## config.mk

```make
export PLATFORM = asap7
export DESIGN_NAME = lwb_fabric
export DESIGN_NICKNAME = d
export VERILOG_FILES = /design/src/rtl/lwb_fabric.sv
export SDC_FILE = /design/constraint.sdc
export NUM_CORES = 1
export LEC_CHECK = 0
export BUFFER_PORTS_ARGS = -buffer_cell BUFx4_ASAP7_75t_R
export CELL_PAD_IN_SITES_DETAIL_PLACEMENT = 1
export CELL_PAD_IN_SITES_GLOBAL_PLACEMENT = 1
export CORE_ASPECT_RATIO = 1.25
export CORE_MARGIN = 2.5
export CORE_UTILIZATION = 27
export CORNER = BC
export CTS_CLUSTER_DIAMETER = 5
export DETAILED_ROUTE_END_ITERATION = 8
export GPL_ROUTABILITY_DRIVEN = 1
export HOLD_SLACK_MARGIN = 12.0
export PLACE_DENSITY = 0.8
export SLEW_MARGIN = 10
export SYNTH_ARGS = -nofsm -noshare
export SYNTH_HDL_FRONTEND = slang
export SYNTH_SLANG_ARGS = --single-unit
export TNS_END_PERCENT = 50
```

## constraint.sdc

```tcl
# times in ps, capacitances in fF
create_clock -name lwb_clkp -period 241 [get_ports lwb_clkp]
set_input_delay 36.15 -clock lwb_clkp [delete_from_list [all_inputs] [get_ports lwb_clkp]]
set_output_delay 36.15 -clock lwb_clkp [all_outputs]
set_load 2 [all_outputs]
```

## src/rtl/lwb_fabric.sv

```systemverilog
// lwb_fabric: table-driven Wishbone interconnect with bus-timeout watchdog, unmapped-address
// error response, sticky fault capture and interrupt-vector acknowledge.
// Ports: lwb_clkp/wb_rst_i (async active-high); m_* CPU master side; s_stb_o/s_ack_i/s_dat_i
// per-slave strobes, acks and packed read data; istb_i/iack_o vector handshake;
// flt_clr_i clears, flt_* report the first fault since clear plus a saturating count.
module lwb_fabric #(
    parameter int NSLV = 8,
    parameter int AW = 16,
    parameter int DW = 16,
    parameter logic [NSLV*AW-1:0] SLV_BASE = '0,
    parameter logic [NSLV*AW-1:0] SLV_MASK = '0,
    parameter int TMO = 63
) (
    input  logic             lwb_clkp,
    input  logic             wb_rst_i,
    input  logic [AW-1:0]    m_adr_i,
    input  logic             m_cyc_i,
    input  logic             m_stb_i,
    input  logic             m_we_i,
    output logic [DW-1:0]    m_dat_o,
    output logic             m_ack_o,
    output logic             m_err_o,
    output logic [NSLV-1:0]  s_stb_o,
    input  logic [NSLV-1:0]  s_ack_i,
    input  logic [NSLV*DW-1:0] s_dat_i,
    input  logic             istb_i,
    output logic             iack_o,
    input  logic             flt_clr_i,
    output logic             flt_valid_o,
    output logic [AW-1:0]    flt_adr_o,
    output logic             flt_we_o,
    output logic             flt_tmo_o,
    output logic [7:0]       flt_cnt_o
);
    typedef enum logic [1:0] {IDLE, WAIT, FAULT_ACK, HOLD} state_t;
    state_t state, nxt;
    logic [7:0] cnt, cnt_n;
    logic req, ack_sel, cause_tmo, cause_n;
    logic [NSLV-1:0] hit, sel;

    assign req = m_cyc_i & m_stb_i;

    always_comb begin
        hit = '0;
        sel = '0;
        m_dat_o = '0;
        for (int i = 0; i < NSLV; i++)
            hit[i] = req & ((m_adr_i & SLV_MASK[i*AW +: AW]) == (SLV_BASE[i*AW +: AW] & SLV_MASK[i*AW +: AW]));
        // Scan downward so the lowest matching index is the one left standing.
        for (int i = NSLV - 1; i >= 0; i--)
            if (hit[i]) begin
                sel = '0;
                sel[i] = 1'b1;
            end
        for (int i = 0; i < NSLV; i++)
            if (sel[i]) m_dat_o = s_dat_i[i*DW +: DW];
        ack_sel = |(s_ack_i & sel);
    end

    // Decode stays live in HOLD so a held slave ack still reaches the master,
    // but no new strobe is issued once the transfer has been answered.
    assign s_stb_o = (state == IDLE || state == WAIT) ? sel : '0;
    assign m_ack_o = ack_sel | (state == FAULT_ACK);
    assign m_err_o = state == FAULT_ACK;

    always_comb begin
        nxt = state;
        cnt_n = '0;
        cause_n = cause_tmo;
        case (state)
            IDLE:
                if (req) begin
                    if (!(|hit)) begin
                        nxt = FAULT_ACK;
                        cause_n = 1'b0;
                    end else begin
                        nxt = ack_sel ? HOLD : WAIT;
                    end
                end
            WAIT:
                // Ack is tested before the timeout so a last-moment ack still wins.
                if (ack_sel) nxt = HOLD;
                else if (!req) nxt = IDLE;
                else if (cnt == 8'(TMO - 1)) begin
                    nxt = FAULT_ACK;
                    cause_n = 1'b1;
                end else cnt_n = cnt + 8'd1;
            FAULT_ACK: nxt = HOLD;
            HOLD: nxt = req ? HOLD : IDLE;
            default: nxt = IDLE;
        endcase
    end

    always_ff @(posedge lwb_clkp or posedge wb_rst_i) begin
        if (wb_rst_i) begin
            state <= IDLE;
            cnt <= '0;
            cause_tmo <= 1'b0;
        end else begin
            state <= nxt;
            cnt <= cnt_n;
            cause_tmo <= cause_n;
        end
    end

    // The master still holds address and direction during FAULT_ACK, so they are captured then.
    always_ff @(posedge lwb_clkp or posedge wb_rst_i) begin
        if (wb_rst_i) begin
            iack_o <= 1'b0;
            flt_valid_o <= 1'b0;
            flt_adr_o <= '0;
            flt_we_o <= 1'b0;
            flt_tmo_o <= 1'b0;
            flt_cnt_o <= '0;
        end else begin
            iack_o <= istb_i & ~iack_o;
            if (state == FAULT_ACK) begin
                flt_valid_o <= 1'b1;
                flt_cnt_o <= flt_clr_i ? 8'd1 : flt_cnt_o + 8'(flt_cnt_o != 8'hff);
                if (!flt_valid_o || flt_clr_i) begin
                    flt_adr_o <= m_adr_i;
                    flt_we_o <= m_we_i;
                    flt_tmo_o <= cause_tmo;
                end
            end else if (flt_clr_i) begin
                flt_valid_o <= 1'b0;
                flt_cnt_o <= '0;
            end
        end
    end
endmodule

```

==> results.json, run 1 <==
{
  "yosysMostFrequentCell": "DFFASRHQNx1",
  "p_total_w": 0.000980,
  "instances_no_fill": 442,
  "area_growth_pct": 48.5,
  "via_per_inst": 5.26,
  "gp_congestion": 0.505,
  "hpwlAfterDp_um": 667,
  "crit_type": "reg -> out",
  "grt_pass1_vias": 2381,
  "yosysSeqAreaShare": 0.503,
  "yosys_register_bits": 39,
  "post-route-period-util": 0.913,
  "postRouteAntennaNets": 0,
  "pwr-share-seq": 0.369,
  "die_w_um": 14.3,
  "initial_utilization": 0.279,
  "coreArea_um2": 105,
  "holdWs_ps": 15.5,
  "cp_data_arrival_time_ps": 184,
  "p_leak_nw": 22.4,
  "crit_path_end_kind": "output pin",
  "numCtsBuffers": 5,
  "cts_tree": "built",
  "synth_cell_types": 25,
  "drt_iter0_drc": 43,
  "async_flop_share": 1.00,
  "routedWlPerCell_um": 1.90,
  "finalClockSkew_ps": 3.07,
  "clk_path_buf_depth": 2,
  "power_density_nw_per_um2": 22400,
  "die_h_um": 16.7,
  "yosys_warnings": 1,
  "worst_slew_margin_rel": 0.717,
  "clockPowerShare": 0.141,
  "multi_input_area_um2": 11.6,
  "row_count": 42,
  "max_freq_ghz": 4.55,
  "finalSetupTns_ps": 0,
  "cts_max_level": 2,
  "drt_first_pass_iters": 3,
  "grt_max_degree": 40,
  "grt_overflow": 0,
  "cell_internal_pwr_w": 0.000625,
  "ioPinCount": 213,
  "via_count": 2327,
  "setup_viol": 0,
  "nets": 517,
  "synth_flop_cell": "DFFASRHQNx1",
  "syn_area_um2": 29.4,
  "crit_required_ps": 205,
  "clkSlewWorstSetupHoldPaths_ps": 19,
  "netlist_top_cells_area": "DFFASRHQNx1 (50%), NAND2x1 (7.7%), OA21x2 (7.3%)",
  "critical_path.max_fanout": 4,
  "hold_class": "in -> reg",
  "start_kind": "register",
  "grt_pass1_wl_um": 1310,
  "drc": 0,
  "switching_share": 0.362,
  "cts-root-buf": "BUFx4",
  "final_max_slew_viol_count": 0,
  "rsz0062_at_grt": "false",
  "syn_avg_cell_area_um2": 0.136,
  "clk_latency_ps": 43,
  "worstMarginPinSlew_ps": 90.7,
  "synth_top_cells_by_count": "DFFASRHQNx1 (39), INVx1 (35), NAND2x1 (26)",
  "synth_top_area_share": 0.503,
  "cts_resized": 0,
  "hold_viol_final": 0,
  "antennaDiodeCount": 0,
  "synth_top_area_cell": "DFFASRHQNx1",
  "min_period_ps": 220,
  "p_sw_w": 0.000354,
  "n_fill_cell": 672,
  "register_area_um2": 14.8,
  "status": "completed",
  "p_comb_frac": 0.490,
  "vdd_drop_max_mv": 6.60,
  "track_usage": 0.0426,
  "dieArea_um2": 239,
  "layout-drive-gt1-share": 0.422,
  "synthCells": 216,
  "portBuffers": 86,
  "placedCellCount": 414,
  "drt_wl_total_um": 841,
  "cts_sinks": 39,
  "maxCapViolations": 0
}
[cell type report]
cell class / instances / share of cell area
timing repair buffer: 109 / 0.242
inverter: 36 / 0.0364
clock buffer: 5 / 0.0117
tie: 46 / 0.0461
multi-input combinational: 121 / 0.265
clock inverter: 2 / 0.00367
tap: 84 / 0.0561
sequential: 39 / 0.339
[through the flow]
stage               area (um^2)  setup WS [ps]  utilization
finish                     43.7           21.0        0.415
detailed placement         41.4           53.4        0.393
CTS                        43.5           4.49        0.413
global placement           41.4           54.2        0.393
floorplan                  31.3           66.6            -
global route               43.7           14.7        0.415
[worst paths after layout]
kind / start / end / slack [ps] / cells after the start
max: state[1] / m_ack_o / 21 / 5
min: flt_clr_i / flt_cnt_o[7] / 15 / 3
max reg2reg: state[0] / flt_adr_o[10] / 56 / 5
min reg2reg: cause_tmo / cause_tmo / 38 / 1
max in group asynchronous: wb_rst_i / flt_cnt_o[5] / 193 / 3
min in group asynchronous: wb_rst_i / cnt[3] / 25 / 3
[state kept, by name (all words and copies together), names as in the netlist]
name and flops:
state 2, flt_tmo_o 1, flt_valid_o 1, flt_we_o 1
cnt 8, cause_tmo 1, flt_adr_o 16, flt_cnt_o 8
iack_o 1
[critical path, cell delays in order (launching register included)]
cell and delay (ps):
DFFASRHQNx1 52, INVx1 18, NAND2x1 18, INVx1 14, AO21x1 18, BUFx4 19
[layout by cell type, fill, tap and decap left out]
cell type,n
AOI22x1,1
OA211x2,1
INVx2,1
DFFASRHQNx1,39
BUFx6f,1
AND3x2,2
OR4x1,9
NAND2x1,26
OR5x1,1
AND4x1,1
XOR2x2,1
AOI21x1,3
XNOR2x2,1
AO21x1,5
NOR2x1,3
INVx3,1
BUFx3,3
INVx4,1
INVx1,35
BUFx2,19
OR3x1,8
TIELOx1,7
BUFx4,91
AND3x1,24
OA21x2,21
TIEHIx1,39
OR2x2,3
AND2x2,5
OAI21x1,6
[routing by layer]
| layer | wire (um) | track usage | share of wire | vias to the layer above |
|---|---|---|---|---|
| M1 | - | - | - | 924 |
| M2 | 294 | 0.0757 | 0.35 | 1228 |
| M3 | 333 | 0.0712 | 0.40 | 143 |
| M4 | 171 | 0.0480 | 0.20 | 32 |
| M5 | 42 | 0.0182 | 0.050 | 0 |
| M6 | 0 | 0 | 0 | 0 |
| M7 | 0 | 0 | 0 | - |
[power by group through the flow]
stage | Sequential (W) | Clock [W] | Combinational, W
5_1_grt | 0.000366 | 0.000148 | 0.000510
2_1_floorplan | 0.000358 | 0 | 0.000306
4_1_cts | 0.000366 | 0.000142 | 0.000474
3_5_place_dp | 0.000372 | 0 | 0.000465
3_3_place_gp | 0.000370 | 0 | 0.000461
6_report | 0.000362 | 0.000138 | 0.000480
[cells by family after synthesis]
logic type / after synthesis / synth area share
other cells: 2 / 0.00297
compound gates: 37 / 0.132
xor+xnor: 2 / 0.0109
simple gates: 82 / 0.251
flops: 39 / 0.503
buf+inv: 54 / 0.100
[timing repair]
| item | in CTS | in global routing |
|---|---|---|
| setup endpoints to repair | 0 | 1 |
| hold endpoints to repair | 19 | 0 |
| hold buffers | 19 | 0 |
| setup buffers | 0 | 2 |
No activity file was read; power rests on OpenSTA's default activity.
==> run 2: changes to the inputs <==
- GPL_TIMING_DRIVEN: unset -> 0
==> run 2 against run 1 <==
Effect of this change: cell count up 2.9%; clock skew down 0.32 ps; highest routed layer unchanged; fmax down 4.5%; critical path type unchanged.
==> results.json, run 2 (synthesized netlist as in run 1, its figures left out) <==
{
  "dieArea_um2": 239,
  "finalSetupTns_ps": 0,
  "holdWs_ps": 15.4,
  "critical_path.max_fanout": 8,
  "p_comb_frac": 0.480,
  "hpwlAfterDp_um": 687,
  "final_common_cell": "BUFx4",
  "crit_required_ps": 205,
  "top_regs": "flt_adr_o x16, cnt x8, flt_cnt_o x8",
  "die_h_um": 16.7,
  "path_cells": "BUFx2 > INVx1 > NAND2x1 > INVx1 > AO21x1 > BUFx4",
  "top_register": "flt_adr_o",
  "cts_tree": "built",
  "maxCapViolations": 0,
  "setup_viol": 0,
  "area_growth_pct": 51.9,
  "drt_first_pass_iters": 4,
  "drc": 0,
  "grt_overflow": 0,
  "clockPowerShare": 0.168,
  "largest_register_ffs": 16,
  "crit_type": "reg -> out",
  "crit_family": "buffers and inverters",
  "routedWlPerCell_um": 1.87,
  "via_count": 2424,
  "rsz0062_at_grt": "false",
  "numCtsBuffers": 5,
  "p_leak_nw": 23.4,
  "ioPinCount": 213,
  "crit_buf_inv": 4,
  "antennaDiodeCount": 0,
  "wl_m3_um": 344,
  "hold_viol_final": 0,
  "cts_sinks": 39,
  "wl_m4_um": 169,
  "cts_setup_buffers": 0,
  "coreArea_um2": 105,
  "post-route-period-util": 0.955,
  "via_per_inst": 5.33,
  "drt_iter0_drc": 31,
  "vdd_drop_max_mv": 6.51,
  "final_max_slew_viol_count": 0,
  "track_usage": 0.0434,
  "wl_m2_um": 298,
  "clkSlewWorstSetupHoldPaths_ps": 19,
  "die_w_um": 14.3,
  "cp_data_arrival_time_ps": 194,
  "hold_class": "in -> reg",
  "cts_hold_buf": 19,
  "drt_wl_total_um": 853,
  "worst_slew_margin_rel": 0.258,
  "pwr-share-seq": 0.352,
  "instances_no_fill": 455,
  "p_sw_w": 0.000364,
  "clk_path_buf_depth": 2,
  "initial_utilization": 0.279,
  "portBuffers": 84,
  "slowest_delay_ps": 41,
  "cts-root-buf": "BUFx4",
  "finalClockSkew_ps": 2.75,
  "layout_common_cells": "BUFx4 (89), DFFASRHQNx1 (39), TIEHIx1 (39), INVx1 (35), BUFx2 (34)",
  "layout-drive-gt1-share": 0.442,
  "gp_congestion": 0.510,
  "nets": 529,
  "grt_pass1_vias": 2467,
  "cell_internal_pwr_w": 0.000656,
  "min_period_ps": 230,
  "cts_max_level": 2,
  "start_kind": "register",
  "grt_pass1_wl_um": 1350,
  "clk_latency_ps": 43,
  "cp_common_cell": "INVx1",
  "status": "completed",
  "placedCellCount": 428,
  "cts_resized": 0,
  "crit_path_end_kind": "output pin",
  "postRouteAntennaNets": 0,
  "cp_slowest_cell": "DFFASRHQNx1",
  "grt_max_degree": 40,
  "power_density_nw_per_um2": 22800,
  "switching_share": 0.357,
  "worstMarginPinSlew_ps": 238,
  "max_freq_ghz": 4.34,
  "row_count": 42
}
[run 2: metal layers]
layer | vias to the layer above | global-route usage | share of wire
M5 | 0 | 0.0183 | 0.048
M3 | 145 | 0.0718 | 0.40
M4 | 39 | 0.0467 | 0.20
M7 | - | 0 | 0
M6 | 0 | 0 | 0
M2 | 1291 | 0.0803 | 0.35
M1 | 949 | - | -
[run 2: path summary, 6_finish.rpt]
| check | startpoint | to | slack [ps] | depth (start not counted) |
|---|---|---|---|---|
| min in group asynchronous | wb_rst_i | flt_adr_o[10] | 59 | 2 |
| setup / recovery | state[1] | m_ack_o | 11 | 6 |
| hold / removal | s_ack_i[0] | cause_tmo | 15 | 3 |
| setup reg to reg | state[0] | flt_adr_o[10] | 46 | 6 |
| max in group asynchronous | wb_rst_i | flt_cnt_o[5] | 147 | 2 |
| hold reg to reg | cause_tmo | cause_tmo | 38 | 1 |
[run 2: worst min-delay path, cell delays in order]
cell     delay [ps]
BUFx4            15
OR4x1            13
OAI21x1           6
[run 2: metrics by stage]
| step | util | total power, W | setup WS (ps) | cell area, um^2 |
|---|---|---|---|---|
| 2_1_floorplan | - | 0.000664 | 66.6 | 31.3 |
| 3_3_place_gp | 0.402 | 0.000846 | 51.6 | 42.4 |
| 3_5_place_dp | 0.402 | 0.000852 | 50.7 | 42.4 |
| 4_1_cts | 0.424 | 0.00103 | 9.78 | 44.7 |
| 5_1_grt | 0.424 | 0.00107 | 0.520 | 44.7 |
| 6_report | 0.424 | 0.00102 | 10.8 | 44.7 |
[run 2: area by class of cell]
type                       instances  area (um^2)
tap                               84         2.45
sequential                        39         14.8
tie                               46         2.01
clock buffer                       6        0.744
buffer                            18         1.36
inverter                          36         1.59
timing repair buffer             103         9.96
fill                             708         60.7
clock inverter                     2        0.175
multi-input combinational        121         11.6
[run 2: power groups by stage]
stage	Sequential [W]	Clock, W	Combinational [W]
after floorplan	0.000358	0	0.000306
after detailed placement	0.000365	0	0.000486
after global routing	0.000365	0.000183	0.000518
after global placement	0.000363	0	0.000483
final	0.000359	0.000172	0.000490
after CTS	0.000359	0.000175	0.000496
